--- src/rtl/str_check_sched.sv ---
// str_check_sched: two-requester string checker with round-robin ownership.
// A granted requester streams ASCII characters; the recognizer checks that the
// string alternates single digit / single non-digit, starting and ending with
// a digit. A one-cycle result strobe follows the last character.
// Optional build macro: STR_CHECK_SCHED_TIMEOUT_EN adds a 16-cycle idle
// timeout in STREAM that reports an aborted string.
//
// state  | meaning
// IDLE   | no owner; waiting for any valid, then grant
// STREAM | owner's ready is high; characters are accepted and checked
// REPORT | one-cycle result strobe, then hand priority to the other requester

module str_check_sched (
    input  logic       clk,
    input  logic       clr,
    input  logic       in0_valid,
    input  logic [7:0] in0_data,
    input  logic       in0_last,
    output logic       in0_ready,
    input  logic       in1_valid,
    input  logic [7:0] in1_data,
    input  logic       in1_last,
    output logic       in1_ready,
    output logic       res_valid,
    output logic       res_ok,
    output logic       res_id,
    output logic [7:0] res_len,
    output logic       res_abort,
    output logic       busy
);

    typedef enum logic [1:0] {IDLE, STREAM, REPORT} state_t;
    typedef enum logic [1:0] {R_START, R_DIG, R_SEP, R_ERR} rec_t;

    state_t     state_q, state_d;
    rec_t       rec_q, rec_d, rec_nxt;
    logic       rr_ptr_q, rr_ptr_d;
    logic       owner_q, owner_d;
    logic [7:0] len_q, len_d;

    logic       sel_valid;
    logic [7:0] sel_data;
    logic       sel_last;
    logic       is_digit;
    logic       xfer;

`ifdef STR_CHECK_SCHED_TIMEOUT_EN
    logic [3:0] idle_cnt_q, idle_cnt_d;
    logic       abort_q, abort_d;
`endif

    assign sel_valid = owner_q ? in1_valid : in0_valid;
    assign sel_data  = owner_q ? in1_data  : in0_data;
    assign sel_last  = owner_q ? in1_last  : in0_last;
    assign is_digit  = (sel_data >= 8'h30) && (sel_data <= 8'h39);
    assign xfer      = (state_q == STREAM) && sel_valid;

    // Recognizer step for the character currently offered by the owner.
    always_comb begin
        rec_nxt = R_ERR;
        case (rec_q)
            R_START: rec_nxt = is_digit ? R_DIG : R_ERR;
            R_DIG:   rec_nxt = is_digit ? R_ERR : R_SEP;
            R_SEP:   rec_nxt = is_digit ? R_DIG : R_ERR;
            default: rec_nxt = R_ERR;
        endcase
    end

    // Controller next state, grant, length/recognizer updates and readys.
    always_comb begin
        state_d   = state_q;
        rec_d     = rec_q;
        rr_ptr_d  = rr_ptr_q;
        owner_d   = owner_q;
        len_d     = len_q;
        in0_ready = 1'b0;
        in1_ready = 1'b0;
`ifdef STR_CHECK_SCHED_TIMEOUT_EN
        idle_cnt_d = idle_cnt_q;
        abort_d    = abort_q;
`endif
        case (state_q)
            IDLE: begin
                if (in0_valid || in1_valid) begin
                    // Tie goes to rr_ptr; a lone requester wins outright.
                    owner_d = (in0_valid && in1_valid) ? rr_ptr_q : in1_valid;
                    rec_d   = R_START;
                    len_d   = 8'd0;
                    state_d = STREAM;
`ifdef STR_CHECK_SCHED_TIMEOUT_EN
                    idle_cnt_d = 4'd15;
                    abort_d    = 1'b0;
`endif
                end
            end
            STREAM: begin
                in0_ready = ~owner_q;
                in1_ready = owner_q;
                if (xfer) begin
                    rec_d = rec_nxt;
                    len_d = (len_q == 8'hff) ? len_q : len_q + 8'd1;
                    if (sel_last) begin
                        state_d = REPORT;
                    end
`ifdef STR_CHECK_SCHED_TIMEOUT_EN
                    idle_cnt_d = 4'd15;
                end else if (idle_cnt_q == 4'd0) begin
                    abort_d = 1'b1;
                    state_d = REPORT;
                end else begin
                    idle_cnt_d = idle_cnt_q - 4'd1;
`endif
                end
            end
            REPORT: begin
                rr_ptr_d = ~owner_q;
                state_d  = IDLE;
            end
            default: state_d = IDLE;
        endcase
    end

    // State registers with asynchronous clear.
    always_ff @(posedge clk or posedge clr) begin
        if (clr) begin
            state_q  <= IDLE;
            rec_q    <= R_START;
            rr_ptr_q <= 1'b0;
            owner_q  <= 1'b0;
            len_q    <= 8'd0;
`ifdef STR_CHECK_SCHED_TIMEOUT_EN
            idle_cnt_q <= 4'd15;
            abort_q    <= 1'b0;
`endif
        end else begin
            state_q  <= state_d;
            rec_q    <= rec_d;
            rr_ptr_q <= rr_ptr_d;
            owner_q  <= owner_d;
            len_q    <= len_d;
`ifdef STR_CHECK_SCHED_TIMEOUT_EN
            idle_cnt_q <= idle_cnt_d;
            abort_q    <= abort_d;
`endif
        end
    end

    assign res_valid = (state_q == REPORT);
    assign res_id    = res_valid & owner_q;
    assign res_len   = res_valid ? len_q : 8'd0;
    assign busy      = (state_q != IDLE);
`ifdef STR_CHECK_SCHED_TIMEOUT_EN
    assign res_ok    = res_valid && (rec_q == R_DIG) && !abort_q;
    assign res_abort = res_valid & abort_q;
`else
    assign res_ok    = res_valid && (rec_q == R_DIG);
    assign res_abort = 1'b0;
`endif

endmodule

--- config.mk ---
export PLATFORM = asap7
export DESIGN_NAME = str_check_sched
export DESIGN_NICKNAME = d
export VERILOG_FILES = /design/src/rtl/str_check_sched.sv
export SDC_FILE = /design/constraint.sdc
export NUM_CORES = 1
export LEC_CHECK = 0
export ABC_AREA = 1
export BUFFER_PORTS_ARGS = -buffer_cell BUFx2_ASAP7_75t_R
export CELL_PAD_IN_SITES_DETAIL_PLACEMENT = 0
export CELL_PAD_IN_SITES_GLOBAL_PLACEMENT = 1
export CORE_UTILIZATION = 45
export CORNER = TC
export CTS_BUF_LIST = BUFx4_ASAP7_75t_R
export CTS_CLUSTER_DIAMETER = 15
export DETAILED_ROUTE_END_ITERATION = 16
export MAX_ROUTING_LAYER = M5
export PLACE_DENSITY_LB_ADDON = 0.1
export SYNTH_ARGS = -nofsm -noshare
export SYNTH_HDL_FRONTEND = slang
export SYNTH_SLANG_ARGS = --single-unit
--- constraint.sdc ---
# times in ps, capacitances in fF
create_clock -name clk -period 840 [get_ports clk]
set_input_delay 84 -clock clk [delete_from_list [all_inputs] [get_ports clk]]
set_output_delay 84 -clock clk [all_outputs]
set_load 1 [all_outputs]
==> impl_metrics.yaml, run 1 <==
synth:
  syn_inst: 156
  avgSynthCellArea_um2: 0.1188
  ys_warn_count: 1
  syn_area_um2: 18.53
  synth_area_leaders: "DFFASRHQNx1, NAND2x1, OAI21x1, NAND3x1, AND3x1"
  yosysUniqueCellTypes: 25
  yosysTopAreaCell: "DFFASRHQNx1"
  synth_seq_area_share_pct: 28.64
  synth_seq_cells: 14
  synth_top_area_share_pct: 28.64
layout:
  areaGrowthSynthToFinish_pct: 22.19
  fillers: 236
  layout-drive-gt1-share_pct: 25.87
  final_cell_mix: "BUFx2, NAND2x1, INVx1"
  fin_nets: 224
  num_antenna_cells: 0
  final_common_cell: "BUFx2"
  final_cells: 247
power:
  fin_total_pwr_mw: 0.1166
  p_leak_nw: 15.41
  irDropWorstVdd_mv: 1.687
  p_per_area_nw_per_um2: 5151
hold_path:
  hold_class: "in2async"
critical_path:
  cpPeakStageDelay_ps: 104
  r2r_end: "len_q[5]$_DFFE_PP0P_"
  critPathCaptureType: "output pin"
  cp.required_ps: 756
  start_kind: "flip-flop"
  worstPathCellList: "INVx1 > NOR2x1 > INVx1 > NOR2x1 > BUFx2"
  worstPathMaxFanout: 13
  arrival_ps: 299
  crit_start: "state_q[0]$_DFFE_PP0P_"
  endpoint: "res_ok"
  path_class: "reg2out"
  r2r_slack_ps: 494
  slowest_stage: "DFFASRHQNx1"
  reg2regPathDepth: 5
  worstReg2RegStart: "state_q[0]$_DFFE_PP0P_"
global_route:
  overflow: 0
  grt_pass1_vias: 1409
  grt_pass1_wl_um: 598
  grt_start_max_net_pins: 16
  grtUsageTotal_pct: 8.693
drt:
  route.m4.wl_um: 17
  drt-pass1-iter-count: 2
  dr_wl_m3_um: 170
  m2_length_um: 138
  totalWireLength_um: 344
  vias: 1405
  wl_per_cell_um: 1.393
  vias_per_cell: 5.688
  top_layer_used: "M5"
  ant_nets: 0
  drt_first_iter_violations: 16
  drc_errors: 0
sta:
  rsz0062_at_grt: "false"
  slew_violations: 0
  clock_skew_ps: 2.738
  final.period_utilization_pct: 45.65
  relSlewSlack_pct: 51.13
  min_period_ps: 383.5
  fmax_mhz: 2608
  setup_ws_ps: 456.5
  tightest_slew_ps: 156.4
  setup_violations: 0
  finalHoldViolCount: 0
  fin_tns_setup_ps: 0
floorplanning:
  die_h_um: 8.417
  core_um2: 39.57
  die_area_um2: 70.85
  start_util_pct: 46.83
  top_level_ports: 37
  rows: 23
  fp.dieW_um: 8.417
clock_tree:
  hold_buffers: 0
  cts_setup_buffers: 0
  clk_latency_ps: 50
  cts.clk_slew.worst_paths_ps: 20
  cts-buffers-inserted: 3
  clock_path_buffers: 2
  cts_root_buffer: "BUFx4"
  clock_sinks: 14
  cts_tree: "built"
  cts_max_level: 1
  cts_resized: 0
flow_run:
  maxCapViolCount: 0
placed_design:
  place.gp.congestion: 0.5541
  dpl.cell_count: 243
  io_buffers: 33
  hpwl_um: 289.9
  pre_cts_slack_ps: 493.1
run_status:
  run_status: "finished clean"
cell families (layout without fill, tap and decap cells):
group | after synthesis | in the layout | synth area share (%)
AO/OA/AOI/OAI | 31 | 31 | 18.57
buffers and inverters | 32 | 64 | 10.07
flip-flops | 14 | 14 | 28.64
other | 2 | 15 | 0.4721
AND/OR/NAND/NOR | 77 | 77 | 42.25
area by class of cell:
cell class / instances / area (um2) / area share [%]
Multi-Input combinational cell: 108 / 11.27 / 49.77
Sequential cell: 14 / 5.307 / 23.44
Timing Repair Buffer: 33 / 2.406 / 10.62
Tap cell: 46 / 1.341 / 5.924
Inverter: 27 / 1.298 / 5.731
Tie cell: 15 / 0.6561 / 2.898
Clock buffer: 3 / 0.3062 / 1.352
Clock inverter: 1 / 0.05832 / 0.2576
per-layer routing:
| metal | vias to the layer above | global-route usage (%) |
|---|---|---|
| M1 | 570 | - |
| M2 | 753 | 14.60 |
| M3 | 63 | 13.52 |
| M4 | 19 | 1.801 |
| M5 | 0 | 2.520 |
| M6 | 0 | - |
| M7 | - | - |
power breakdown:
group          internal, mW  switching [mW]  total (mW)
sequential           0.0250         0.00919      0.0342
clock               0.00676         0.00706      0.0138
combinational        0.0247          0.0439      0.0686
total                0.0564          0.0602       0.117
sequential cells by signal, indices dropped and copies added, names as in the netlist:
signal    count
len_q         8
owner_q       1
rec_q         2
rr_ptr_q      1
state_q       2
synthesized netlist by cell type:
master,count
BUFx2,3
OAI21x1,14
AO21x1,5
NAND2x2,3
TIELOx1,1
TIEHIx1,1
BUFx3,1
NOR2x2,2
NOR2x1,15
OA21x2,1
NAND2x1,24
DFFASRHQNx1,14
AO21x2,2
NOR3x1,1
BUFx12f,1
INVx4,2
AOI21x1,8
OR2x2,1
INVx2,2
AO22x1,1
INVx1,23
AND3x1,15
NAND3x1,10
OR3x1,4
AND2x2,2
worst min path at each step:
stage | end | slack [ps] | cells after the start
after floorplan | rr_ptr_q$_DFFE_PP0P_ | 59 | 1
final | len_q[2]$_DFFE_PP0P_ | 60 | 2
after global placement | rr_ptr_q$_DFFE_PP0P_ | 62 | 1
after CTS | len_q[1]$_DFFE_PP0P_ | 61 | 2
after detailed placement | rr_ptr_q$_DFFE_PP0P_ | 61 | 1
after global routing | len_q[2]$_DFFE_PP0P_ | 63 | 2
per-stage QoR:
step,cell area (um2),hold WS [ps],util [%]
2_1_floorplan,19.10,58.64,-
3_3_place_gp,22.28,62.09,56.30
3_5_place_dp,22.28,61.19,56.30
4_1_cts,22.64,61.15,57.22
5_1_grt,22.64,62.53,57.22
6_report,22.64,59.85,57.22
critical path, delay by kind of cell, from the launching register on:
kind	cells	cell delay (ps)
flops	1	104
buf+inv	3	105
simple gates	2	37
No activity file was read; power rests on OpenSTA's default activity.
==> run 2: changes to the inputs <==
--- a/config.mk
+++ b/config.mk
@@ -9,7 +9,7 @@
 export BUFFER_PORTS_ARGS = -buffer_cell BUFx2_ASAP7_75t_R
 export CELL_PAD_IN_SITES_DETAIL_PLACEMENT = 0
 export CELL_PAD_IN_SITES_GLOBAL_PLACEMENT = 1
-export CORE_UTILIZATION = 45
+export CORE_UTILIZATION = 38
 export CORNER = TC
 export CTS_BUF_LIST = BUFx4_ASAP7_75t_R
 export CTS_CLUSTER_DIAMETER = 15
==> constraint.sdc (replaced) <==
# times in ps, capacitances in fF
create_clock -name clk -period 330 [get_ports clk]
set_input_delay 33 -clock clk [delete_from_list [all_inputs] [get_ports clk]]
set_output_delay 33 -clock clk [all_outputs]
set_load 1 [all_outputs]
==> run 2 against run 1 <==
Compared with the run above:
- sequential share of layout area shrank 0.50 points
- core utilization shrank 7.6 points
- register-to-register slack lost 470 ps
- final area grew 2.2%
- clock skew shrank 0.43 ps
- die area grew 14%
- wire length grew 6.1%
- critical path type is now reg2reg
- critical endpoint is now len_q[5]$_DFFE_PP0P_
==> impl_metrics.yaml, run 2 (synthesis results as in run 1) <==
drt:
  ant_nets: 0
  totalWireLength_um: 365
  m2_length_um: 162
  dr_wl_m3_um: 168
  drt_first_iter_violations: 12
  vias_per_cell: 5.529
  drc_errors: 0
  wl_per_cell_um: 1.431
  vias: 1410
  drt-pass1-iter-count: 3
  route.m4.wl_um: 20
sta:
  setup_ws_ps: 27.07
  finalHoldViolCount: 0
  setup_violations: 0
  tightest_slew_ps: 126.9
  final.period_utilization_pct: 91.80
  rsz0062_at_grt: "false"
  fin_tns_setup_ps: 0
  min_period_ps: 302.9
  slew_violations: 0
  fmax_mhz: 3301
  relSlewSlack_pct: 60.35
  clock_skew_ps: 2.307
clock_tree:
  cts_resized: 0
  clock_sinks: 14
  cts_setup_buffers: 0
  cts-buffers-inserted: 3
  hold_buffers: 0
  cts_max_level: 1
  cts_root_buffer: "BUFx4"
  cts_tree: "built"
  cts.clk_slew.worst_paths_ps: 18
  clock_path_buffers: 2
  clk_latency_ps: 49
layout:
  fin_nets: 229
  largest_reg_flops: 8
  final_common_cell: "BUFx2"
  num_antenna_cells: 0
  largest-register: "len_q"
  areaGrowthSynthToFinish_pct: 24.86
  final_cell_mix: "BUFx2, NAND2x1, INVx1"
  layout-drive-gt1-share_pct: 27.32
  top_regs: "len_q x8, rec_q x2, state_q x2"
  stdcell_area_um2: 23.14
global_route:
  grt_start_max_net_pins: 16
  grt_pass1_vias: 1495
  grt_pass1_wl_um: 612
  overflow: 0
  grtUsageTotal_pct: 7.772
placed_design:
  place.gp.congestion: 0.5569
  placed_area_um2: 22.83
  pre_cts_slack_ps: 24.29
  io_buffers: 33
  hpwl_um: 305.9
critical_path:
  worstPathMaxFanout: 15
  start_kind: "flip-flop"
  path_class: "reg2reg"
  cp.required_ps: 363
  arrival_ps: 336
  critPathCaptureType: "flip-flop"
power:
  fin_total_pwr_mw: 0.3019
  irDropWorstVdd_mv: 3.667
  p_per_area_nw_per_um2: 13050
  p_leak_nw: 16.15
floorplanning:
  top_level_ports: 37
  fp.dieW_um: 8.983
  die_area_um2: 80.69
  core_um2: 46.66
  start_util_pct: 39.72
  die_h_um: 8.983
  rows: 25
flow_run:
  maxCapViolCount: 0
hold_path:
  hold_class: "in2async"
run_status:
  run_status: "finished clean"
==> run 2: cell type report <==
type                    instances  area (um2)
fillers                       273       23.52
inverters                      27       1.298
repair buffers                 38       2.843
well taps                      50       1.458
tie cells                      15      0.6561
clock buffers                   3      0.3062
flip-flops and latches         14       5.307
multi-input cells             108       11.27
==> run 2: metal layers <==
metal | up-vias | part of all wire, % | global-route usage [%]
M3 | 73 | 46 | 11.84
M4 | 17 | 5.5 | 1.364
M5 | 0 | 3.3 | 1.868
M7 | - | 0 | -
M1 | 579 | - | -
M6 | 0 | 0 | -
M2 | 741 | 44 | 13.78
==> run 2: path summary, 6_finish.rpt <==
kind                                        start                    to  slack, ps  cells after the start
max                        state_q[0]$_DFFE_PP0P_  len_q[5]$_DFFE_PP0P_         27                      7
min                                           clr  len_q[1]$_DFFE_PP0P_         11                      2
max reg2reg                state_q[0]$_DFFE_PP0P_  len_q[5]$_DFFE_PP0P_         27                      7
min reg2reg                  rr_ptr_q$_DFFE_PP0P_  rr_ptr_q$_DFFE_PP0P_         63                      1
max in group asynchronous                     clr  rr_ptr_q$_DFFE_PP0P_        294                      2
min in group clk                        in1_valid   owner_q$_DFFE_PP0P_         21                      3
==> run 2: worst max-delay path, stage by stage (launching register included) <==
cell and delay, ps:
DFFASRHQNx1 84, NOR2x2 32, INVx4 19, OAI21x1 35, NOR2x2 50, INVx2 34, OAI21x1 14, NAND2x1 15
==> run 2: report_power, final <==
group	leakage [nW]	switching, mW	total, mW	internal, mW
registers	2.22	0.0180	0.0818	0.0638
clock network	0.358	0.0156	0.0321	0.0165
logic	13.6	0.120	0.188	0.0678
total	16.2	0.154	0.302	0.148
==> run 2: through the flow <==
| stage | instances | hold slack, ps | utilization, % |
|---|---|---|---|
| after floorplan | 169 | 40.61 | - |
| after global placement | 252 | 62.28 | 48.94 |
| after detailed placement | 252 | 61.79 | 48.94 |
| after CTS | 255 | 11.56 | 49.59 |
| after global routing | 255 | 13.08 | 49.59 |
| final | 255 | 10.58 | 49.59 |
